## config.mk

```make
export PLATFORM = ihp-sg13g2
export DESIGN_NAME = pipelined_array_mult
export DESIGN_NICKNAME = d
export VERILOG_FILES = /design/src/rtl/mult_pkg.sv /design/src/rtl/mult_row.sv /design/src/rtl/pipelined_array_mult.sv
export SDC_FILE = /design/constraint.sdc
export NUM_CORES = 1
export LEC_CHECK = 0
export BUFFER_PORTS_ARGS = -buffer_cell sg13g2_buf_4
export CORE_ASPECT_RATIO = 1.25
export CORE_MARGIN = 20
export CORE_UTILIZATION = 55
export CTS_BUF_LIST = sg13g2_buf_2 sg13g2_buf_4 sg13g2_buf_8
export DETAILED_ROUTE_END_ITERATION = 8
export PLACE_DENSITY = 0.73
export RECOVER_POWER = 50
export SYNTH_ARGS = -nofsm -noshare
export SYNTH_HDL_FRONTEND = slang
export SYNTH_SLANG_ARGS = --single-unit
```

## constraint.sdc

```tcl
create_clock -name clk -period 1.31 [get_ports clk]
set_input_delay 0.1965 -clock clk [delete_from_list [all_inputs] [get_ports clk]]
set_output_delay 0.1965 -clock clk [all_outputs]
set_load 0.005 [all_outputs]
```

## src/rtl/mult_pkg.sv

```systemverilog
// Shared types and sizing helpers for the pipelined array multiplier.
// Latency: n/a (declarations only). Backpressure: n/a.
// Signed support is compiled in with MULT_SIGNED_EN.
package mult_pkg;

    localparam int DEF_WIDTH = 8;
    localparam int DEF_RPS   = 2;

    function automatic int num_stages(input int width, input int rps);
        return width / rps;
    endfunction

    // Accept edge to out_valid: one input register, S array stages, one adder stage minus overlap.
    localparam int LATENCY = num_stages(DEF_WIDTH, DEF_RPS) + 1;

    typedef struct packed {
        logic [DEF_WIDTH-1:0] sum;
        logic [DEF_WIDTH-1:0] carry;
        logic [DEF_WIDTH-1:0] plow;
        logic [DEF_WIDTH-1:0] x;
        logic [DEF_WIDTH-1:0] y;
`ifdef MULT_SIGNED_EN
        logic                 tc;
`endif
        logic                 vld;
    } stage_reg_t;

endpackage

```

## src/rtl/mult_row.sv

```systemverilog
// One carry-save row of WIDTH AND/full-adder cells; emits one finished product bit.
// Latency: combinational. Backpressure: none (pure logic).
// With MULT_SIGNED_EN, sgn applies Baugh-Wooley inversion and the 2^WIDTH correction.
module mult_row
    import mult_pkg::*;
#(
    parameter int WIDTH = 8
`ifdef MULT_SIGNED_EN
    , parameter int ROW = 0
`endif
) (
    input  logic [WIDTH-1:0] x,
    input  logic             yb,
`ifdef MULT_SIGNED_EN
    input  logic             sgn,
`endif
    input  logic [WIDTH-1:0] s_in,
    input  logic [WIDTH-1:0] c_in,
    output logic [WIDTH-1:0] s_out,
    output logic [WIDTH-1:0] c_out,
    output logic             p_bit
);

    logic [WIDTH-1:0] pp;
    logic [WIDTH-1:0] fs;
    logic             top;

`ifdef MULT_SIGNED_EN
    // MSB row inverts all but its top cell; every other row inverts only its top cell.
    localparam logic [WIDTH-1:0] INV = (ROW == WIDTH - 1) ?
        {1'b0, {(WIDTH-1){1'b1}}} : {1'b1, {(WIDTH-1){1'b0}}};
    assign pp  = (x & {WIDTH{yb}}) ^ (INV & {WIDTH{sgn}});
    // The free top slot after row 0 carries weight 2^WIDTH: the low correction constant.
    assign top = (ROW == 0) ? sgn : 1'b0;
`else
    assign pp  = x & {WIDTH{yb}};
    assign top = 1'b0;
`endif

    assign fs    = s_in ^ c_in ^ pp;
    assign c_out = (s_in & c_in) | (s_in & pp) | (c_in & pp);
    assign s_out = {top, fs[WIDTH-1:1]};
    assign p_bit = fs[0];

endmodule

```

## src/rtl/pipelined_array_mult.sv

```systemverilog
// Pipelined carry-save array multiplier, ROWS_PER_STAGE rows per register stage (MULT_SIGNED_EN adds tc).
// Latency: WIDTH/ROWS_PER_STAGE + 1 cycles from accept to out_valid.
// Backpressure: out_valid && !out_ready freezes every stage and drops in_ready.
module pipelined_array_mult
    import mult_pkg::*;
#(
    parameter int WIDTH          = 8,
    parameter int ROWS_PER_STAGE = 2
) (
    input  logic               clk,
    input  logic               rst_n,
    input  logic               in_valid,
    output logic               in_ready,
    input  logic [WIDTH-1:0]   x,
    input  logic [WIDTH-1:0]   y,
`ifdef MULT_SIGNED_EN
    input  logic               tc,
`endif
    output logic               out_valid,
    input  logic               out_ready,
    output logic [2*WIDTH-1:0] p
);

    localparam int S = num_stages(WIDTH, ROWS_PER_STAGE);

    if ((WIDTH < 2) || (WIDTH % ROWS_PER_STAGE != 0)) begin : g_bad_cfg
        $error("pipelined_array_mult: WIDTH must be >= 2 and divisible by ROWS_PER_STAGE");
    end

    typedef struct packed {
        logic [WIDTH-1:0] sum;
        logic [WIDTH-1:0] carry;
        logic [WIDTH-1:0] plow;
        logic [WIDTH-1:0] x;
        logic [WIDTH-1:0] y;
`ifdef MULT_SIGNED_EN
        logic             tc;
`endif
        logic             vld;
    } stage_t;

    logic stall;
    assign stall    = out_valid && !out_ready;
    assign in_ready = !stall;

    stage_t in_q;

    always_ff @(posedge clk or negedge rst_n) begin
        if (!rst_n) begin
            in_q <= '0;
        end else if (!stall) begin
            in_q.sum   <= '0;
            in_q.carry <= '0;
            in_q.plow  <= '0;
            in_q.x     <= x;
            in_q.y     <= y;
`ifdef MULT_SIGNED_EN
            in_q.tc    <= tc;
`endif
            in_q.vld   <= in_valid;
        end
    end

    for (genvar k = 0; k < S; k++) begin : g_stage
        stage_t cur;
        stage_t nxt;
        stage_t q;

        if (k == 0) begin : g_src_in
            assign cur = in_q;
        end else begin : g_src_prev
            assign cur = g_stage[k-1].q;
        end

        for (genvar r = 0; r < ROWS_PER_STAGE; r++) begin : g_row
            logic [WIDTH-1:0] s_i, c_i, pl_i;
            logic [WIDTH-1:0] s_o, c_o, pl_o;
            logic             pb;

            if (r == 0) begin : g_first
                assign s_i  = cur.sum;
                assign c_i  = cur.carry;
                assign pl_i = cur.plow;
            end else begin : g_chain
                assign s_i  = g_row[r-1].s_o;
                assign c_i  = g_row[r-1].c_o;
                assign pl_i = g_row[r-1].pl_o;
            end

            mult_row #(
                .WIDTH (WIDTH)
`ifdef MULT_SIGNED_EN
                , .ROW (k * ROWS_PER_STAGE + r)
`endif
            ) u_row (
                .x     (cur.x),
                .yb    (cur.y[r]),
`ifdef MULT_SIGNED_EN
                .sgn   (cur.tc),
`endif
                .s_in  (s_i),
                .c_in  (c_i),
                .s_out (s_o),
                .c_out (c_o),
                .p_bit (pb)
            );

            // Finished low product bits shift in from the top, landing in order after WIDTH rows.
            assign pl_o = {pb, pl_i[WIDTH-1:1]};
        end

        always_comb begin
            nxt       = cur;
            nxt.sum   = g_row[ROWS_PER_STAGE-1].s_o;
            nxt.carry = g_row[ROWS_PER_STAGE-1].c_o;
            nxt.plow  = g_row[ROWS_PER_STAGE-1].pl_o;
            nxt.y     = cur.y >> ROWS_PER_STAGE;
        end

        always_ff @(posedge clk or negedge rst_n) begin
            if (!rst_n) begin
                q <= '0;
            end else if (!stall) begin
                q <= nxt;
            end
        end
    end

    stage_t           last;
    logic [WIDTH-1:0] hi;
    logic             out_vld_q;
    logic [2*WIDTH-1:0] p_q;

    assign last = g_stage[S-1].q;

    always_comb begin
        hi = last.sum + last.carry;
`ifdef MULT_SIGNED_EN
        // Adding 2^(2*WIDTH-1) modulo 2^(2*WIDTH) is a flip of the product MSB.
        hi[WIDTH-1] = hi[WIDTH-1] ^ last.tc;
`endif
    end

    always_ff @(posedge clk or negedge rst_n) begin
        if (!rst_n) begin
            out_vld_q <= 1'b0;
            p_q       <= '0;
        end else if (!stall) begin
            out_vld_q <= last.vld;
            p_q       <= {hi, last.plow};
        end
    end

    assign out_valid = out_vld_q;
    assign p         = p_q;

    logic unused_tail;
    assign unused_tail = ^{last.x, last.y};

endmodule
```

After elaboration in Yosys (flattened, before gate mapping)
Index checks and enable logic that the tools add are counted.
{"block": "classes", "bitwise_logic": 52, "n_reduce_logical": 3, "add_sub_neg": 1}
{"op": "AND 8 bit", "n": 14}
{"op": "AND 7 x 8 -> 8 bit", "n": 13}
{"op": "OR 8 bit", "n": 12}
{"op": "bitwise XOR 7 x 8 -> 8 bit", "n": 7}
{"op": "bitwise XOR 8 bit", "n": 6}
{"op": "adder 7 x 8 -> 8 bit", "n": 1}
{"op": "zero test 1 bit", "n": 2}
{"op": "logical AND 1 bit", "n": 1}
{"block": "word_totals", "wordCells": 83, "ff_bits": 154, "output_inout_bits": 18}

Logic depth before layout (Yosys ltp)
Gate-level depths: netlist of the first run.
{"block": "logic_depth", "word_depth": 7, "ltp_mapped": 7}

Hierarchy
From an unflattened synthesis of the first run, not the netlist that was laid out.
{"block": "hier_totals", "cells_unflattened": 814, "area_unflattened_um2": 16012.1}
{"module": "pipelined_array_mult", "cells_per_inst": 398, "seq_area_each_um2": 7740.2, "instances": 1, "area_per_inst_um2": 11352.7}
{"module": "mult_row", "cells_per_inst": 52, "seq_area_each_um2": 0.0, "instances": 8, "area_per_inst_um2": 582.4}

Worst setup path before layout of the first run
Ideal clock, no wire load.
{"block": "synth_timing", "path_kind": "flip-flop to flip-flop", "startpoint": "register g_stage[3].q[36] (netlist bit)", "endpoint": "register p_q[15], in the netlist p[15]", "setup_time_ns": 0.119, "synth_period_minus_slack_ns": 0.988, "stages_incl_launch_ff": 7, "required_time_ns": 1.191, "setup_slack_ns": 0.322, "n_path_buf": 1, "t_arrival_ns": 0.869, "path_cell_list": "dfrbpq_1 -> buf_16 -> a21o_1 -> a221oi_1 -> or3_2 -> a221oi_1 -> nand3b_1"}
{"block": "synth_via", "elab_chain_len": 1}
{"item": "from (decl)", "line": "pipelined_array_mult.sv:67", "rtl": "stage_t q;"}
{"item": "from (signal assigned)", "line": "pipelined_array_mult.sv:124", "rtl": "q <= nxt;"}
{"item": "adder 7 x 8 -> 8 bit", "line": "pipelined_array_mult.sv:137", "rtl": "hi = last.sum + last.carry;"}
{"item": "to (signal assigned)", "line": "pipelined_array_mult.sv:150", "rtl": "p_q <= {hi, last.plow};"}
{"item": "to (decl)", "line": "pipelined_array_mult.sv:132", "rtl": "logic [2*WIDTH-1:0] p_q;"}
No other way between the ends.
A chain may end at the register's enable or synchronous reset.

Worst setup path in the final report of the first run
{"block": "layout_timing", "startpoint": "register out_vld_q, in the netlist out_valid", "endpoint": "output port in_ready"}
{"block": "layout_via", "elab_chain_len": 2}
{"item": "from (decl)", "line": "pipelined_array_mult.sv:131", "rtl": "logic out_vld_q;"}
{"item": "from (signal assigned)", "line": "pipelined_array_mult.sv:149", "rtl": "out_vld_q <= last.vld;"}
{"item": "logical AND 1 bit", "line": "pipelined_array_mult.sv:43", "rtl": "assign stall = out_valid && !out_ready;"}
{"item": "zero test 1 bit"}
{"item": "to (decl)", "line": "pipelined_array_mult.sv:13", "rtl": "output logic in_ready,"}
No other way between the ends.

==> impl_metrics.json, run 1 <==
{
  "drc_errors": 0,
  "final_layout_size_suffix_gt1_frac": 0.119,
  "start_util": 0.563,
  "crit_path_end_kind": "output pin",
  "setup_tns_ns": 0,
  "clock-skew-final_ns": 0.00994,
  "clkLatencyLatePin_ns": 0.30,
  "io_buffers": 37,
  "finalMaxSlewViolations": 0,
  "cts_buffer_depth": 3,
  "relSlewSlack": 0.896,
  "period_share": 0.909,
  "worstPathCellList": "nor2b_1, inv_4, buf_2, buf_4",
  "cts_root_buf": "buf_8",
  "ys_seq_area_frac": 0.528,
  "worstSetupPathType": "flop to output pin",
  "holdPathEnd": "g_stage[0].cur[10]",
  "synthTopCellsByArea": "dfrbpq_1, mux2_1, xnor2_1",
  "antenna_found_initial": 0,
  "cp.required_ns": 1.11,
  "yosys_most_used_dff": "dfrbpq_1",
  "synth_nets": 752,
  "cts_setup_buffers": 0,
  "ir_drop_mv": 13.4,
  "ios": 38,
  "syn_inst": 732,
  "die_h_um": 218,
  "r2r_start": "out_valid",
  "hp-start": "x[1]",
  "pwr_density_cell_nw_per_um2": 1280,
  "drv_fanout": 1,
  "dpl.hpwl_um": 14900,
  "area_growth_pct": 14.3,
  "hold_path.class": "input pin to flop",
  "period_needed_ns": 1.19,
  "fmax_ghz": 0.840,
  "rsz0062_at_grt": "false",
  "grt_pass1_wl_um": 32700,
  "h-tree-depth": 5,
  "layout.cells.non_filler": 873,
  "routedWlPerCell_um": 22.8,
  "worst_slew_pin_slew_ns": 0.260,
  "grt_max_degree": 17,
  "rows": 46,
  "globalplace.congestion": 0.492,
  "hold_viol": 0,
  "clk_pin_slew_worst_paths_ns": 0.03,
  "first_global_vias": 5379,
  "viasPerCell": 6.12,
  "die_w_um": 182,
  "regArea_um2": 7350,
  "synth_area_leader_cell": "dfrbpq_1",
  "drv_cap": 0,
  "numCtsBuffers": 49,
  "synth_top_cell_area_share": 0.528,
  "diodes": 0,
  "rrSetupSlack_ns": 0.14,
  "start_kind": "flop",
  "status": "complete, but fails checks",
  "r2r_end": "g_stage[2].g_row[0].c_i[1]",
  "synth_common_cells": "dfrbpq_1, nand2_1, mux2_1",
  "track_usage": 0.0682,
  "tritoncts": "built",
  "cp_slowest_cell": "nor2b_1",
  "reg2regPathDepth": 6,
  "synth_area_um2": 13900,
  "fin_nets": 885,
  "cp_max_fo": 8,
  "drt_first_pass_iters": 5,
  "yosysMostFrequentCell": "dfrbpq_1",
  "dp.cells": 814,
  "vias": 5339,
  "multi_input_area_um2": 6020,
  "coreArea_um2": 24700,
  "avgSynthCellArea_um2": 19.0,
  "p_leak_nw": 666,
  "worstHoldPathCells": 2,
  "ys_ff_latch": 150,
  "grt-ovfl-total": 0,
  "drt_iter0_markers": 213,
  "arrival_ns": 0.99,
  "fill_cells": 1179,
  "ant_nets": 0,
  "failed_checks": "fanout limit",
  "slowest_delay_ns": 0.18,
  "yosys_warnings": 1,
  "dieArea_um2": 39700,
  "finalSetupViolations": 0,
  "clock_sinks": 150,
  "taps": 0,
  "synth.distinct_cells": 32,
  "drt-total-wl_um": 19900
}
metal layers:
metal	up-vias	track usage	wire length, um
Metal5	-	0	0
Metal4	0	0	358
Metal3	82	0.0957	7620
Metal2	2360	0.188	11900
Metal1	2897	-	-
power breakdown:
part           switching (W)  internal [W]
clock                0.00138       0.00275
sequential           0.00110       0.00896
combinational        0.00280       0.00334
area by class of cell:
type	count	area share
clock buffer	49	0.0727
clock inverter	10	0.00342
inverter	11	0.00411
multi-input combinational	531	0.378
sequential	150	0.462
timing repair buffer	122	0.0793
worst max path at each step:
stage	start	to	slack (ns)	cells past startpoint
after floorplan	g_stage[3].q[36]	p[15]	0.32	6
after global placement	out_ready	g_stage[2].g_row[0].c_i[1]	0.17	7
after detailed placement	out_ready	g_stage[2].g_row[0].pl_i[5]	0.14	6
after CTS	out_valid	in_ready	0.05	4
after global routing	out_valid	in_ready	0.02	4
final	out_valid	in_ready	0.12	4
kinds of logic after synthesis:
kind of cell,after synthesis,synth area share
buffers and inverters,51,0.0393
AND/OR/NAND/NOR,223,0.131
XOR/XNOR,101,0.105
AO/OA/AOI/OAI,126,0.0909
flip-flops,150,0.528
multiplexers,81,0.106
flip-flops by register name (all words and copies together) (netlist names):
register	count
g_stage.g_row.c_i	21
g_stage.g_row.pl_i	12
out_valid	1
g_stage.q	62
g_stage.g_row.s_i	21
g_stage.cur	17
p	16
stage by stage:
| stage | hold WS (ns) | power (W) | setup slack [ns] | utilization | cell area, um2 |
|---|---|---|---|---|---|
| CTS | 0.0675 | 0.0205 | 0.0528 | 0.645 | 15900 |
| detailed placement | 0.275 | 0.0163 | 0.141 | 0.596 | 14700 |
| floorplan | 0.262 | 0.0149 | 0.322 | - | 13900 |
| global route | 0.0513 | 0.0215 | 0.0171 | 0.644 | 15900 |
| global placement | 0.272 | 0.0160 | 0.166 | 0.596 | 14700 |
| finish | 0.0863 | 0.0203 | 0.120 | 0.644 | 15900 |
cell usage in the layout, fill, tap and decap left out:
cell type	Yosys	routed
dfrbpq_1	150	150
nand2_1	104	104
mux2_1	81	81
xnor2_1	77	77
o21ai_1	72	72
buf_1	9	71
buf_8	6	55
nor2_1	46	46
buf_4	3	28
a21o_1	25	25
xor2_1	24	24
nor3_1	21	21
inv_1	11	20
a21oi_1	16	16
and2_1	15	15
a22oi_1	11	11
nand3_1	10	10
nand2_2	9	9
buf_2	21	9
dlygate4sd2_1	0	8
nand4_1	4	4
or3_1	2	2
or2_1	2	2
and3_1	2	2
a221oi_1	2	2
nand2b_1	2	2
nor2b_1	1	1
inv_4	0	1
or3_2	1	1
nand3b_1	1	1
nor4_1	1	1
and4_1	1	1
nor4_2	1	1
repair_timing:
| item | CTS | global route |
|---|---|---|
| hold buffers | 0 | 0 |
| endpoints found under the setup margin | 1 | 1 |
| resized for setup | 2 | 1 |
critical path: cells and delay by family, from the launching register on:
kind | cells | cell delay, ns
AND/OR/NAND/NOR | 1 | 0.18
flip-flops | 1 | 0.17
buffers and inverters | 3 | 0.35
Note: power is estimated with default switching activity, not from simulation.
==> run 2, diff against run 1 <==
CTS_CLUSTER_DIAMETER = 30   (was default)
PLACE_DENSITY = 0.72   (was 0.73)
SYNTH_HIERARCHICAL = 1   (was default)
==> impl_metrics.json, run 2 <==
{
  "period_needed_ns": 1.28,
  "cp.required_ns": 1.48,
  "period_share": 0.974,
  "clock_sinks": 158,
  "fmax_ghz": 0.784,
  "drt_iter0_markers": 279,
  "failed_checks": "fanout limit",
  "final_layout_size_suffix_gt1_frac": 0.180,
  "start_kind": "flop",
  "crit_path_end_kind": "flop",
  "cp_max_fo": 5,
  "pwr_density_cell_nw_per_um2": 1350,
  "drv_cap": 0,
  "clkLatencyLatePin_ns": 0.30,
  "status": "complete, but fails checks",
  "drc_errors": 0,
  "ys_ff_latch": 158,
  "yosysMostFrequentCell": "dfrbpq_1",
  "h-tree-depth": 5,
  "ys_seq_area_frac": 0.483,
  "tritoncts": "built",
  "r2r_start": "g_stage[3].q[25]",
  "yosys_most_used_dff": "dfrbpq_1",
  "dpl.hpwl_um": 16900,
  "p_comb_frac": 0.377,
  "swShare": 0.274,
  "grt-ovfl-total": 0,
  "arrival_ns": 1.45,
  "rows": 49,
  "numCtsBuffers": 49,
  "crit_path_end": "p[14]",
  "die_w_um": 193,
  "taps": 0,
  "hold_viol": 0,
  "seq_power_share": 0.455,
  "cts_buffer_depth": 3,
  "wl_metal3_um": 8270,
  "r2r_end": "p[14]",
  "synth_top_cell_area_share": 0.483,
  "critPathLaunch": "g_stage[3].q[25]",
  "antenna_found_initial": 0,
  "finalSetupViolations": 0,
  "diodes": 0,
  "fin_nets": 1014,
  "p_leak_nw": 756,
  "vias": 5722,
  "avgSynthCellArea_um2": 19.7,
  "synth_area_leader_cell": "dfrbpq_1",
  "routedWlPerCell_um": 22.1,
  "clkPwrFrac": 0.168,
  "wl_metal2_um": 13200,
  "drt-total-wl_um": 22000,
  "viasPerCell": 5.76,
  "grt_pass1_wl_um": 35700,
  "worstHoldPathCells": 2,
  "synth.distinct_cells": 31,
  "globalplace.congestion": 0.482,
  "layout_common_cells": "dfrbpq_1, mux2_1, o21ai_1",
  "start_util": 0.568,
  "fill_cells": 1345,
  "finalMaxSlewViolations": 0,
  "io_buffers": 37,
  "clk_pin_slew_worst_paths_ns": 0.03,
  "area_growth_pct": 13.7,
  "setup_tns_ns": 0,
  "yosys_warnings": 11,
  "largest_reg_flops": 64,
  "synthTopCellsByArea": "dfrbpq_1, mux2_1, xnor2_1",
  "mostFrequentLayoutCell": "dfrbpq_1",
  "ios": 38,
  "track_usage": 0.0678,
  "top_register": "g_stage.q",
  "drt_first_pass_iters": 4,
  "power.total_w": 0.0246,
  "relSlewSlack": 0.896,
  "cts_root_buf": "buf_8",
  "rrSetupSlack_ns": 0.03,
  "syn_inst": 814,
  "ant_nets": 0,
  "synth_common_cells": "dfrbpq_1, mux2_1, o21ai_1",
  "die_h_um": 231,
  "grt_max_degree": 17,
  "clock-skew-final_ns": 0.00574,
  "coreArea_um2": 28200,
  "worst_slew_pin_slew_ns": 0.262,
  "synth_area_um2": 16000,
  "dieArea_um2": 44400,
  "worstSetupPathType": "flop to flop",
  "ctsHoldBuffers": 0,
  "p_int_w": 0.0179,
  "hold_path.class": "input pin to flop",
  "ir_drop_mv": 61.4,
  "dr_wl_metal4_um": 476,
  "reg2regPathDepth": 7,
  "drv_fanout": 1,
  "hold-worst-slack_ns": 0.0833,
  "first_global_vias": 5679,
  "p_switching_w": 0.00675
}
[run 2: cell types whose count changed after synthesis, moves of 11 or more]
cell     previous run  this run
and2_1             15         2
xor2_1             24        67
nand2_2             9        64
a22oi_1            11         0
nor2_1             46        64
nor3_1             21         2
mux2_1             81       148
a21oi_1            16         5
nand2_1           104        63
a21o_1             25         0
[run 2: worst min-delay path by stage]
stage,start,endpoint,slack [ns]
6_report,x[5],g_stage[0].cur[14],0.08
5_1_grt,x[3],g_stage[0].cur[12],0.04
4_1_cts,y[2],g_stage[0].cur[3],0.06
3_5_place_dp,g_stage[3].q[0],out_valid,0.27
3_3_place_gp,g_stage[3].q[0],out_valid,0.27
2_1_floorplan,g_stage[3].q[0],out_valid,0.26
[run 2: power groups by stage]
| stage | sequential [W] | clock, W | combinational, W |
|---|---|---|---|
| 2_1_floorplan | 0.0109 | 0 | 0.00793 |
| 5_1_grt | 0.0115 | 0.00440 | 0.0102 |
| 3_5_place_dp | 0.0113 | 0 | 0.00926 |
| 6_report | 0.0112 | 0.00413 | 0.00927 |
| 3_3_place_gp | 0.0112 | 0 | 0.00900 |
| 4_1_cts | 0.0112 | 0.00419 | 0.00929 |
[run 2: worst max-delay path, stage by stage (launching register included)]
cell and delay [ns]:
dfrbpq_2 0.21, a21o_2 0.15, a221oi_1 0.24, o21ai_1 0.12, nand3_1 0.07, buf_4 0.11, mux2_1 0.17, nor4_2 0.08
[run 2: cells by family (layout without fill, tap and decap cells)]
group / Yosys count / after routing / share of synthesized area
AND/OR/NAND/NOR: 218 / 218 / 0.119
XOR/XNOR: 141 / 141 / 0.128
AO/OA/AOI/OAI: 90 / 90 / 0.0544
buffers and inverters: 48 / 182 / 0.0415
other: 9 / 55 / 0.00408
multiplexers: 150 / 150 / 0.170
flip-flops: 158 / 158 / 0.483
[run 2: final cells by class]
cell class	instances	area [um2]	share of cell area
clock inverter	2	10.9	0.000598
sequential	158	7750	0.425
clock buffer	49	1160	0.0635
inverter	11	59.9	0.00329
timing repair buffer	120	1290	0.0711
tie	55	399	0.0219
multi-input combinational	599	7540	0.414
[run 2: stage by stage]
step,cell area (um2),std cells,setup WS [ns],util
finish,18200,994,0.0347,0.646
global route,18200,994,-0.00438,0.646
detailed placement,17100,939,0.0127,0.605
global placement,17100,939,0.0692,0.605
floorplan,16300,860,0.172,-
CTS,18200,990,0.00217,0.647
[run 2: layer usage]
metal / GRT usage / share of wire
Metal3: 0.0954 / 0.38
Metal5: 0 / 0
Metal2: 0.185 / 0.60
Metal4: 0 / 0.022
[run 2: what timing repair did]
action	CTS	global route
gates resized for setup	0	3
setup endpoints to repair	0	2
setup buffers	0	4
